$ cat src/rtl/reg_arb_pkg.sv
// Shared definitions for the round-robin register write arbiter.
// Used by reg_write_arbiter; the optional REG_ARB_LOCK_EN build uses the same types.
package reg_arb_pkg;

    typedef enum logic {
        ARB   = 1'b0,
        WRITE = 1'b1
    } state_t;

    // Pointer advance with wrap at r (r is the requester count).
    function automatic int next_ptr(input int idx, input int r);
        return (idx + 1 >= r) ? 0 : idx + 1;
    endfunction

endpackage

$ cat src/rtl/nbit_reg.sv
// Plain N-bit storage register with synchronous active-high clear and load enable.
module nbit_reg #(
    parameter int N = 8
) (
    input  logic         clk,
    input  logic         reset,
    input  logic         en,
    input  logic [N-1:0] d,
    output logic [N-1:0] q
);

    always_ff @(posedge clk) begin
        if (reset)
            q <= '0;
        else if (en)
            q <= d;
    end

endmodule

$ cat src/rtl/reg_write_arbiter_rr_pick.sv
// Combinational round-robin picker: first asserted request at or after ptr, modulo R.
module rr_pick #(
    parameter  int R  = 4,
    localparam int IW = $clog2(R)
) (
    input  logic [R-1:0]  req,
    input  logic [IW-1:0] ptr,
    output logic [IW-1:0] winner,
    output logic          any_req
);

    always_comb begin
        int sum;
        logic [IW-1:0] idx;
        sum     = 0;
        idx     = '0;
        winner  = '0;
        any_req = |req;
        // Walk from the farthest slot back toward ptr so the closest hit wins.
        for (int k = R - 1; k >= 0; k--) begin
            sum = int'(ptr) + k;
            if (sum >= R)
                sum = sum - R;
            idx = IW'(sum);
            if (req[idx])
                winner = idx;
        end
    end

endmodule

$ cat src/rtl/reg_write_arbiter.sv
// Round-robin arbiter sharing one N-bit register among R requesters, one write per grant.
// Define REG_ARB_LOCK_EN to add the `lock` input for back-to-back writes by one owner.
module reg_write_arbiter
    import reg_arb_pkg::*;
#(
    parameter  int N  = 8,
    parameter  int R  = 4,
    localparam int IW = $clog2(R)
) (
    input  logic           clk,
    input  logic           reset,
    input  logic [R-1:0]   req,
    input  logic [R*N-1:0] wdata,
`ifdef REG_ARB_LOCK_EN
    input  logic           lock,
`endif
    output logic [R-1:0]   gnt,
    output logic [N-1:0]   q,
    output logic [IW-1:0]  owner,
    output logic           valid,
    output logic           busy
);

    state_t        state;
    logic [IW-1:0] ptr;
    logic [IW-1:0] sel;
    logic [IW-1:0] winner;
    logic          any_req;
    logic          hold;
    logic          wr_en;
    logic [N-1:0]  wr_data;

    function automatic logic [R-1:0] onehot(input logic [IW-1:0] i);
        logic [R-1:0] v;
        v    = '0;
        v[i] = 1'b1;
        return v;
    endfunction

    rr_pick #(.R(R)) u_pick (
        .req     (req),
        .ptr     (ptr),
        .winner  (winner),
        .any_req (any_req)
    );

`ifdef REG_ARB_LOCK_EN
    assign hold = lock & req[sel];
`else
    assign hold = 1'b0;
`endif

    always_comb begin
        wr_data = '0;
        for (int i = 0; i < R; i++) begin
            if (sel == IW'(i))
                wr_data = wdata[i*N +: N];
        end
    end

    // The register loads only in WRITE, so data is taken in the grant cycle.
    assign wr_en = (state == WRITE);

    nbit_reg #(.N(N)) u_reg (
        .clk   (clk),
        .reset (reset),
        .en    (wr_en),
        .d     (wr_data),
        .q     (q)
    );

    always_ff @(posedge clk) begin
        if (reset) begin
            state <= ARB;
            ptr   <= '0;
            sel   <= '0;
            owner <= '0;
            valid <= 1'b0;
            gnt   <= '0;
            busy  <= 1'b0;
        end else begin
            case (state)
                ARB: begin
                    if (any_req) begin
                        sel   <= winner;
                        gnt   <= onehot(winner);
                        busy  <= 1'b1;
                        state <= WRITE;
                    end
                end
                WRITE: begin
                    owner <= sel;
                    valid <= 1'b1;
                    // A held lock keeps the same owner and pointer for another write.
                    if (!hold) begin
                        ptr   <= IW'(next_ptr(int'(sel), R));
                        gnt   <= '0;
                        busy  <= 1'b0;
                        state <= ARB;
                    end
                end
                default: state <= ARB;
            endcase
        end
    end

endmodule

$ cat config.mk
export PLATFORM = asap7
export DESIGN_NAME = reg_write_arbiter
export DESIGN_NICKNAME = d
export VERILOG_FILES = /design/src/rtl/reg_arb_pkg.sv /design/src/rtl/nbit_reg.sv /design/src/rtl/reg_write_arbiter_rr_pick.sv /design/src/rtl/reg_write_arbiter.sv
export SDC_FILE = /design/constraint.sdc
export NUM_CORES = 1
export LEC_CHECK = 0
export ABC_AREA = 0
export BUFFER_PORTS_ARGS = -buffer_cell BUFx2_ASAP7_75t_R
export CAP_MARGIN = 5
export CORE_MARGIN = 3
export CORE_UTILIZATION = 50
export CORNER = TC
export DETAILED_ROUTE_END_ITERATION = 10
export PLACE_DENSITY = 0.9
export SETUP_SLACK_MARGIN = 10.0
export SYNTH_ARGS = -nofsm -noshare
export SYNTH_HDL_FRONTEND = slang
export SYNTH_SLANG_ARGS = --single-unit
$ cat constraint.sdc
# times in ps, capacitances in fF
create_clock -name clk -period 260 [get_ports clk]
set_input_delay 26 -clock clk [delete_from_list [all_inputs] [get_ports clk]]
set_output_delay 26 -clock clk [all_outputs]
set_load 5 [all_outputs]
==> flow_summary.ini, run 1 <==
[logic_synthesis]
ys_warn_count = 1
synth_area_leaders = DFFHQNx1, NAND2x1, OA211x2
synthTopCellsByCount = INVx1, NAND2x1, DFFHQNx1
synth_ff_type = DFFHQNx1
syn-num-nets = 189
synth.top_cell.area_share_pct = 34.6
syn_area_per_cell_um2 = 0.117
synth_area_um2 = 17.7
synth_cell_type_count = 24
async_flop_share_pct = 0
synthCells = 151
yosysMostFrequentCell = INVx1
ys_seq_area_share_pct = 34.6
ys_seq_elements = 21
synth_area_leader_cell = DFFHQNx1

[drt]
wl_m2_um = 132
via_count = 1507
first_pass_iters = 2
drtIter0Drc = 23
via_per_inst = 6.15
ant_nets = 0
drc = 0
wl_m4_um = 63
drt-total-wl_um = 487
wl_per_cell_um = 1.99
wl_m3_um = 210

[critical_path]
path_max_fanout = 9
crit_required_ps = 293
rr_worst_depth = 5
r2r-start = sel[0]$_SDFFE_PP0P_
startpoint = sel[0]$_SDFFE_PP0P_
end_kind = flop
r2r_end = u_reg.q[7]$_SDFFE_PP0P_
arrival_ps = 268
start_kind = flop
worstSetupPathType = flop to flop
regToRegSetupSlack_ps = 25
cp-endpoint = u_reg.q[7]$_SDFFE_PP0P_

[floorplan]
die_y_um = 11.9
io_pins = 54
start_util_pct = 53.0
core_area_um2 = 33.4
die_area_um2 = 143
dieWidth_um = 11.9
num_rows = 21

[pwr]
p_seq_share_pct = 46.4
p_leak_nw = 18.6
intPower_mw = 0.162
switching_share_pct = 33.0
p_per_area_nw_per_um2 = 10600
p_sw_mw = 0.0796
p_clk_share_pct = 18.5
irDropWorstVdd_uv = 7310
p_comb_share_pct = 35.1

[place]
hpwl_um = 431
place_ws_ps = 20.5
gp_congestion = 0.497
dp_cells = 241
io_buffers = 53

[global_route]
grt_pass1_wl_um = 726
grt_pass1_vias = 1521
grtUsageTotal_pct = 4.10
grt.overflow.total = 0
grt_max_degree = 29

[clock_tree]
cts_sinks = 21
cts-root-buf = BUFx2
postCtsSetupBuffers = 0
cts_buffer_depth = 2
clk_latency_ps = 48
hold_buffers = 0
htreeDepth = 1
path_clk_slew_ps = 36
tritoncts = built
cts_made_buffers = 3

[run_status]
outcome = completed

[sta]
maxSlewViolCount = 0
max_freq_mhz = 4260
post-route-period-util_pct = 90.4
worst_pin_slew_ps = 79.9
skew_ps = 4.47
setup_slack_ps = 25.1
max_slew_margin_pct = 75.0
rsz0062_at_grt = no
finalHoldViolCount = 0
final.min_clock_period_ps = 235
setup_tns_ps = 0
finalSetupViolations = 0

[cells_and_area]
syn_to_final_growth_pct = 28.9
drive_above_1_share_pct = 46.8
final_nets = 242
fin_util_pct = 68.3
instances_no_fill = 245
antenna_cells = 0

[run]
maxCapViolCount = 0

[hold_path]
hp-class = input port to flop
min-delay-start = reset
## layout make-up
class | instances | area [µm²]
Clock buffer | 4 | 0.292
Multi-Input combinational cell | 89 | 9.42
Inverter | 32 | 1.43
Tap cell | 42 | 1.22
Fill cell | 175 | 10.6
Timing Repair Buffer | 57 | 4.27
Sequential cell | 21 | 6.15
## power groups by stage
stage                     registers [mW]  clock network (mW)  logic [mW]
after global routing               0.113              0.0473      0.0888
after detailed placement           0.116                   0      0.0851
final                              0.112              0.0446      0.0847
after CTS                          0.112              0.0442      0.0853
after floorplan                    0.114                   0      0.0638
after global placement             0.116                   0      0.0836
## cell families after synthesis
group | synth area share [%]
AOI/OAI and AO/OA | 30.1
and+or+nand+nor | 22.3
buffers and inverters | 12.1
DFF | 34.6
xor gates and xnor gates | 0.907
## sequential cells by signal, summed over array words and instances, names as in the netlist
name,cells
state,1
u_reg.q,8
sel,2
gnt,4
valid,1
owner,2
ptr,2
busy,1
## layout by cell type (no fill, tap or decap)
cell | netlist | routed
NOR3x1 | 1 | 1
OAI22x1 | 7 | 7
AO21x1 | 4 | 4
OA21x2 | 5 | 5
AO33x2 | 2 | 2
NAND2x2 | 1 | 1
BUFx2 | 7 | 57
OA211x2 | 15 | 15
NOR2x1 | 4 | 4
DFFHQNx2 | 0 | 2
BUFx6f | 0 | 1
INVx1 | 31 | 31
AND2x2 | 3 | 3
OR2x2 | 2 | 2
XOR2x2 | 1 | 1
OAI21x1 | 1 | 1
AND3x2 | 1 | 1
OR4x2 | 1 | 1
AOI21x1 | 8 | 8
NAND2x1 | 22 | 22
AO32x1 | 3 | 3
BUFx3 | 1 | 3
DFFHQNx1 | 21 | 19
OR3x1 | 8 | 8
INVx3 | 1 | 1
## repair_timing
action | CTS | global route
gates resized for setup | 0 | 2
hold endpoints to repair | 0 | 0
setup endpoints to repair | 0 | 4
## worst min-delay path by stage
stage | endpoint | cells past startpoint
detailed placement | u_reg.q[6]$_SDFFE_PP0P_ | 2
global placement | u_reg.q[3]$_SDFFE_PP0P_ | 2
finish | u_reg.q[2]$_SDFFE_PP0P_ | 2
global route | u_reg.q[6]$_SDFFE_PP0P_ | 2
floorplan | state$_SDFF_PP0_ | 2
CTS | u_reg.q[6]$_SDFFE_PP0P_ | 2
## per-stage QoR
step | total power, mW | instance area, µm² | hold WS, ps
after CTS | 0.241 | 22.8 | 5.65
after global placement | 0.199 | 22.5 | 61.2
final | 0.241 | 22.8 | 5.65
after global routing | 0.249 | 22.8 | 4.89
after detailed placement | 0.201 | 22.5 | 62.2
after floorplan | 0.178 | 17.7 | 42.8
## metal layers
| layer | share of wire (%) | up-vias | GRT usage, % |
|---|---|---|---|
| M3 | 43 | 92 | 7.73 |
| M5 | 17 | 0 | 3.86 |
| M1 | - | 606 | - |
| M2 | 27 | 769 | 6.05 |
| M6 | 0 | 0 | 0 |
| M7 | 0 | - | 0 |
| M4 | 13 | 40 | 2.86 |
## worst max-delay path: stages (launching register included)
cell      delay (ps)
DFFHQNx2          77
INVx1             24
NAND2x1           47
OAI22x1           21
OR3x1             35
AOI21x1           14
No activity file was read; power rests on OpenSTA's default activity.
==> inputs of run 2 (changes only) <==
CORE_UTILIZATION = 40   (was 50)
CTS_CLUSTER_DIAMETER = 8   (was not set)
PLACE_DENSITY = 0.75   (was 0.9)
SYNTH_HIERARCHICAL = 1   (was not set)
SYNTH_MINIMUM_KEEP_SIZE = 0   (was not set)
==> flow_summary.ini, run 2 <==
[run_status]
outcome = completed

[clock_tree]
cts_made_buffers = 3
tritoncts = built
clk_latency_ps = 48
cts-resized-gates = 0
cts_buffer_depth = 2
path_clk_slew_ps = 38
cts_sinks = 21
htreeDepth = 1
hold_buffers = 0
cts-root-buf = BUFx2
postCtsSetupBuffers = 0

[logic_synthesis]
synthCells = 177
synthAdderAreaFrac_pct = 0
syn_area_per_cell_um2 = 0.115
synth_area_leader_cell = DFFHQNx1
async_flop_share_pct = 0
ys_warn_count = 34
synth_compound_area_share_pct = 24.3
synth_area_um2 = 20.3
synth_cell_type_count = 23
synth_comb_area_leader = simple AND/OR/NAND/NOR gates
synth_xor_area_share_pct = 0.790
synth_ff_type = DFFHQNx1
synthSimpleGateAreaFrac_pct = 29.3
synth.top_cell.area_share_pct = 30.2
synthTopCellsByCount = INVx1, NAND2x1, DFFHQNx1, OA211x2, AOI21x1
synth_area_leaders = DFFHQNx1, NAND2x1, OA211x2
ys_seq_area_share_pct = 30.2
yosysMostFrequentCell = INVx1
syn-num-nets = 215
ys_seq_elements = 21

[floorplan]
core_area_um2 = 47.7
dieWidth_um = 13.1
start_util_pct = 42.5
io_pins = 54
die_area_um2 = 172
die_y_um = 13.1
num_rows = 25

[critical_path]
crit_required_ps = 301
path_max_fanout = 6
slowest_stage = DFFHQNx1
crit_path_frequent_cell = INVx1
end_kind = flop
r2r-start = ptr[1]$_SDFFE_PP0P_
arrival_ps = 271
crit_chain = INVx1 -> NAND2x1 -> AO21x1 -> OA211x2 -> INVx1 -> AND3x1 -> OA21x2
start_kind = flop
startpoint = ptr[1]$_SDFFE_PP0P_
cp-endpoint = gnt[2]$_SDFFE_PP0P_
worstSetupPathType = flop to flop
regToRegSetupSlack_ps = 29
rr_worst_depth = 7
r2r_end = gnt[2]$_SDFFE_PP0P_
worst_path_largest_cell_delay_ps = 59

[cells_and_area]
reg.largest.list = u_reg/q x8, gnt x4
multi_input_area_um2 = 11.1
final_nets = 266
final_cell_mix = BUFx2, INVx1, NAND2x1, OA211x2, DFFHQNx1
drive_above_1_share_pct = 49.3
top_register = u_reg/q
largest_reg_flops = 8
syn_to_final_growth_pct = 23.2
instances_no_fill = 277
n_fill_cell = 273
seq_area_um2 = 6.12
mostFrequentLayoutCell = BUFx2
antenna_cells = 0

[run]
maxCapViolCount = 0

[place]
gp_congestion = 0.494
hpwl_um = 389
io_buffers = 53
dp_cells = 273

[global_route]
grt.overflow.total = 0
grtUsageTotal_pct = 3.01
grt_pass1_vias = 1396
grt_pass1_wl_um = 656
grt_max_degree = 36

[sta]
maxSlewViolCount = 0
skew_ps = 5.61
rsz0062_at_grt = no
post-route-period-util_pct = 88.7
final.min_clock_period_ps = 231
setup_tns_ps = 0
finalSetupViolations = 0
max_freq_mhz = 4340
finalHoldViolCount = 0
max_slew_margin_pct = 73.1
worst_pin_slew_ps = 86.0

[drt]
drt-total-wl_um = 443
drtIter0Drc = 51
wl_per_cell_um = 1.60
wl_m2_um = 144
via_per_inst = 5.29
drc = 0
first_pass_iters = 3
ant_nets = 0
top_layer_used = M5
wl_m4_um = 78
via_count = 1465
wl_m3_um = 151

[pwr]
irDropWorstVdd_uv = 2350
p_per_area_nw_per_um2 = 10700
p_leak_nw = 20.9

[hold_path]
hp-class = input port to flop
[run 2: cell count changes in the layout (fill, tap and decap cells not counted), moves of 7 or more]
cell / before / now
INVx1: 31 / 40
NAND2x1: 22 / 30
NOR2x2: 0 / 8
OAI22x1: 7 / 0
OR3x1: 8 / 1
OR2x4: 0 / 7
[run 2: layout make-up]
cell class,count,area share (%)
tap,50,5.83
sequential,21,24.5
multi-input combinational,105,44.2
clock buffer,4,1.69
timing repair buffer,55,16.4
inverter,42,7.46
[run 2: metal layers]
metal  global-route usage [%]  vias to the layer above
M7                          0                        -
M6                          0                        0
M5                       3.38                        0
M4                       2.72                       33
M3                       4.20                       80
M2                       5.05                      700
M1                          -                      652
[run 2: critical path: cells and delay by family, from the launching register on]
family | cells | cell delay (ps)
AO/OA/AOI/OAI | 3 | 82
flip-flops | 1 | 59
buffers and inverters | 2 | 42
AND/OR/NAND/NOR | 2 | 39
[run 2: how the worst min path moves through the flow]
stage	slack, ps	cells past startpoint	from	to
finish	8	2	reset	owner[0]$_SDFFE_PP0P_
global route	9	2	reset	u_reg/q[3]$_SDFFE_PP0P_
global placement	65	2	reset	u_reg/q[6]$_SDFFE_PP0P_
CTS	8	2	reset	u_reg/q[6]$_SDFFE_PP0P_
floorplan	23	1	reset	owner[0]$_SDFFE_PP0P_
detailed placement	65	2	reset	u_reg/q[1]$_SDFFE_PP0P_
[run 2: per-stage QoR]
step                power [mW]  setup slack [ps]  instance area [µm²]  hold slack, ps  utilization [%]
floorplan                0.201              38.5                 20.3            23.2                -
global route             0.277              21.6                 25.0            8.94             52.4
finish                   0.268              29.4                 25.0            7.99             52.4
detailed placement       0.216              30.0                 24.6            65.2             51.5
global placement         0.216              34.4                 24.6            65.1             51.5
CTS                      0.270              29.6                 25.0            7.76             52.4
[run 2: cells by family (layout without fill, tap and decap cells)]
| kind of cell | Yosys count | count (layout) |
|---|---|---|
| buffers and inverters | 51 | 101 |
| flip-flops | 21 | 21 |
| AND/OR/NAND/NOR | 60 | 60 |
| XOR/XNOR | 1 | 1 |
| AO/OA/AOI/OAI | 44 | 44 |
[run 2: power by group]
group,switching (mW),total [mW],internal [mW]
clock,0.0291,0.0571,0.0280
sequential,0.00470,0.111,0.106
combinational,0.0533,0.100,0.0468
==> inputs of run 3 (changes only) <==
CELL_PAD_IN_SITES_DETAIL_PLACEMENT = 1   (was not set)
CELL_PAD_IN_SITES_GLOBAL_PLACEMENT = 1   (was not set)
CORE_UTILIZATION = 38   (was 40)
PLACE_DENSITY = 0.9   (was 0.75)
==> flow_summary.ini, run 3 (same netlist as run 2, synthesis figures left out) <==
[cells_and_area]
instances_no_fill = 279
top_register = u_reg/q
drive_above_1_share_pct = 49.3
reg.largest.list = u_reg/q x8, gnt x4
final_nets = 266
mostFrequentLayoutCell = BUFx2
final_cell_mix = BUFx2, INVx1, NAND2x1, OA211x2, DFFHQNx1
syn_to_final_growth_pct = 22.8
largest_reg_flops = 8
antenna_cells = 0

[place]
io_buffers = 53
gp_congestion = 0.486
hpwl_um = 428
place_ws_ps = 28.3
dp_cells = 275

[hold_path]
min-delay-start = reset
hp-class = input port to flop
whs_endpoint = u_reg/q[1]$_SDFFE_PP0P_
whs_path_depth = 2

[sta]
setup_slack_ps = 27.9
maxSlewViolCount = 0
skew_ps = 4.23
worst_pin_slew_ps = 86.7
finalHoldViolCount = 0
setup_tns_ps = 0
final.min_clock_period_ps = 232
max_slew_margin_pct = 72.9
rsz0062_at_grt = no
max_freq_mhz = 4310
post-route-period-util_pct = 89.3
finalSetupViolations = 0

[pwr]
switching_share_pct = 34.1
p_leak_nw = 20.7
p_per_area_nw_per_um2 = 10200
p_sw_mw = 0.0871
p_clk_share_pct = 17.2
intPower_mw = 0.168
p_seq_share_pct = 43.4
p_comb_share_pct = 39.4
irDropWorstVdd_uv = 2220

[floorplan]
core_area_um2 = 50.8
dieWidth_um = 13.3
start_util_pct = 40.0
io_pins = 54
die_area_um2 = 177
die_y_um = 13.3
num_rows = 26

[critical_path]
path_max_fanout = 6
crit_required_ps = 300
rr_worst_depth = 7
r2r-start = ptr[1]$_SDFFE_PP0P_
worstSetupPathType = flop to flop
arrival_ps = 272
start_kind = flop
r2r_end = gnt[0]$_SDFFE_PP0P_
regToRegSetupSlack_ps = 28
end_kind = flop

[run]
maxCapViolCount = 0

[global_route]
grt_pass1_vias = 1617
grtUsageTotal_pct = 3.44
grt.overflow.total = 0
grt_pass1_wl_um = 769
grt_max_degree = 36

[drt]
wl_m3_um = 178
wl_per_cell_um = 1.75
wl_m4_um = 83
ant_nets = 0
drt-total-wl_um = 488
wl_m2_um = 147
via_per_inst = 5.37
drtIter0Drc = 29
via_count = 1499
first_pass_iters = 4
drc = 0

[clock_tree]
hold_buffers = 0
cts-root-buf = BUFx2
path_clk_slew_ps = 35
clk_latency_ps = 47
htreeDepth = 1
cts-resized-gates = 0
cts_made_buffers = 3
postCtsSetupBuffers = 0
tritoncts = built
cts_sinks = 21
cts_buffer_depth = 2

[run_status]
outcome = completed
run 3: cell types whose count changed in the layout (fill, tap and decap cells not counted):
cell / previous run / this run
BUFx2: 56 / 57
BUFx10: 1 / 0
run 3: how the worst max path moves through the flow:
stage                        start                   to  cells past startpoint
2_1_floorplan  ptr[1]$_SDFFE_PP0P_  gnt[0]$_SDFFE_PP0P_                      7
3_3_place_gp   ptr[1]$_SDFFE_PP0P_  gnt[2]$_SDFFE_PP0P_                      7
3_5_place_dp   ptr[1]$_SDFFE_PP0P_  gnt[0]$_SDFFE_PP0P_                      7
4_1_cts        ptr[1]$_SDFFE_PP0P_  gnt[0]$_SDFFE_PP0P_                      7
5_1_grt        ptr[1]$_SDFFE_PP0P_  gnt[0]$_SDFFE_PP0P_                      7
6_report       ptr[1]$_SDFFE_PP0P_  gnt[0]$_SDFFE_PP0P_                      7
run 3: stage by stage:
stage          hold slack (ps)  area [µm²]  power (mW)  util [%]
6_report                  7.72        24.9       0.256      49.1
5_1_grt                   6.00        24.9       0.266      49.1
4_1_cts                   7.41        24.9       0.258      49.1
3_5_place_dp              64.7        24.7       0.217      48.5
3_3_place_gp              64.9        24.7       0.216      48.5
2_1_floorplan             23.2        20.3       0.201         -
run 3: critical path: stages, from the launching register on:
cell	delay [ps]
DFFHQNx1	59
INVx1	30
NAND2x1	14
AO21x1	20
OA211x2	41
INVx1	15
AND3x1	26
OA21x2	21
run 3: power by group through the flow:
stage          logic, mW  clock network, mW  registers [mW]
2_1_floorplan     0.0866                  0           0.114
3_3_place_gp       0.101                  0           0.115
3_5_place_dp       0.102                  0           0.115
4_1_cts            0.102             0.0446           0.111
5_1_grt            0.107             0.0477           0.111
6_report           0.101             0.0440           0.111
run 3: final cells by class:
class / instances / area, µm²
Timing Repair Buffer: 55 / 4.10
Multi-Input combinational cell: 105 / 11.1
Tap cell: 52 / 1.52
Inverter: 42 / 1.87
Fill cell: 398 / 25.9
Clock buffer: 4 / 0.292
Sequential cell: 21 / 6.12
run 3: per-layer routing:
layer	vias up	GRT usage, %	part of all wire, %
M1	652	-	-
M2	740	5.49	30
M3	76	5.45	36
M4	31	2.93	17
M5	0	3.54	16
M6	0	0	0
M7	-	0	0
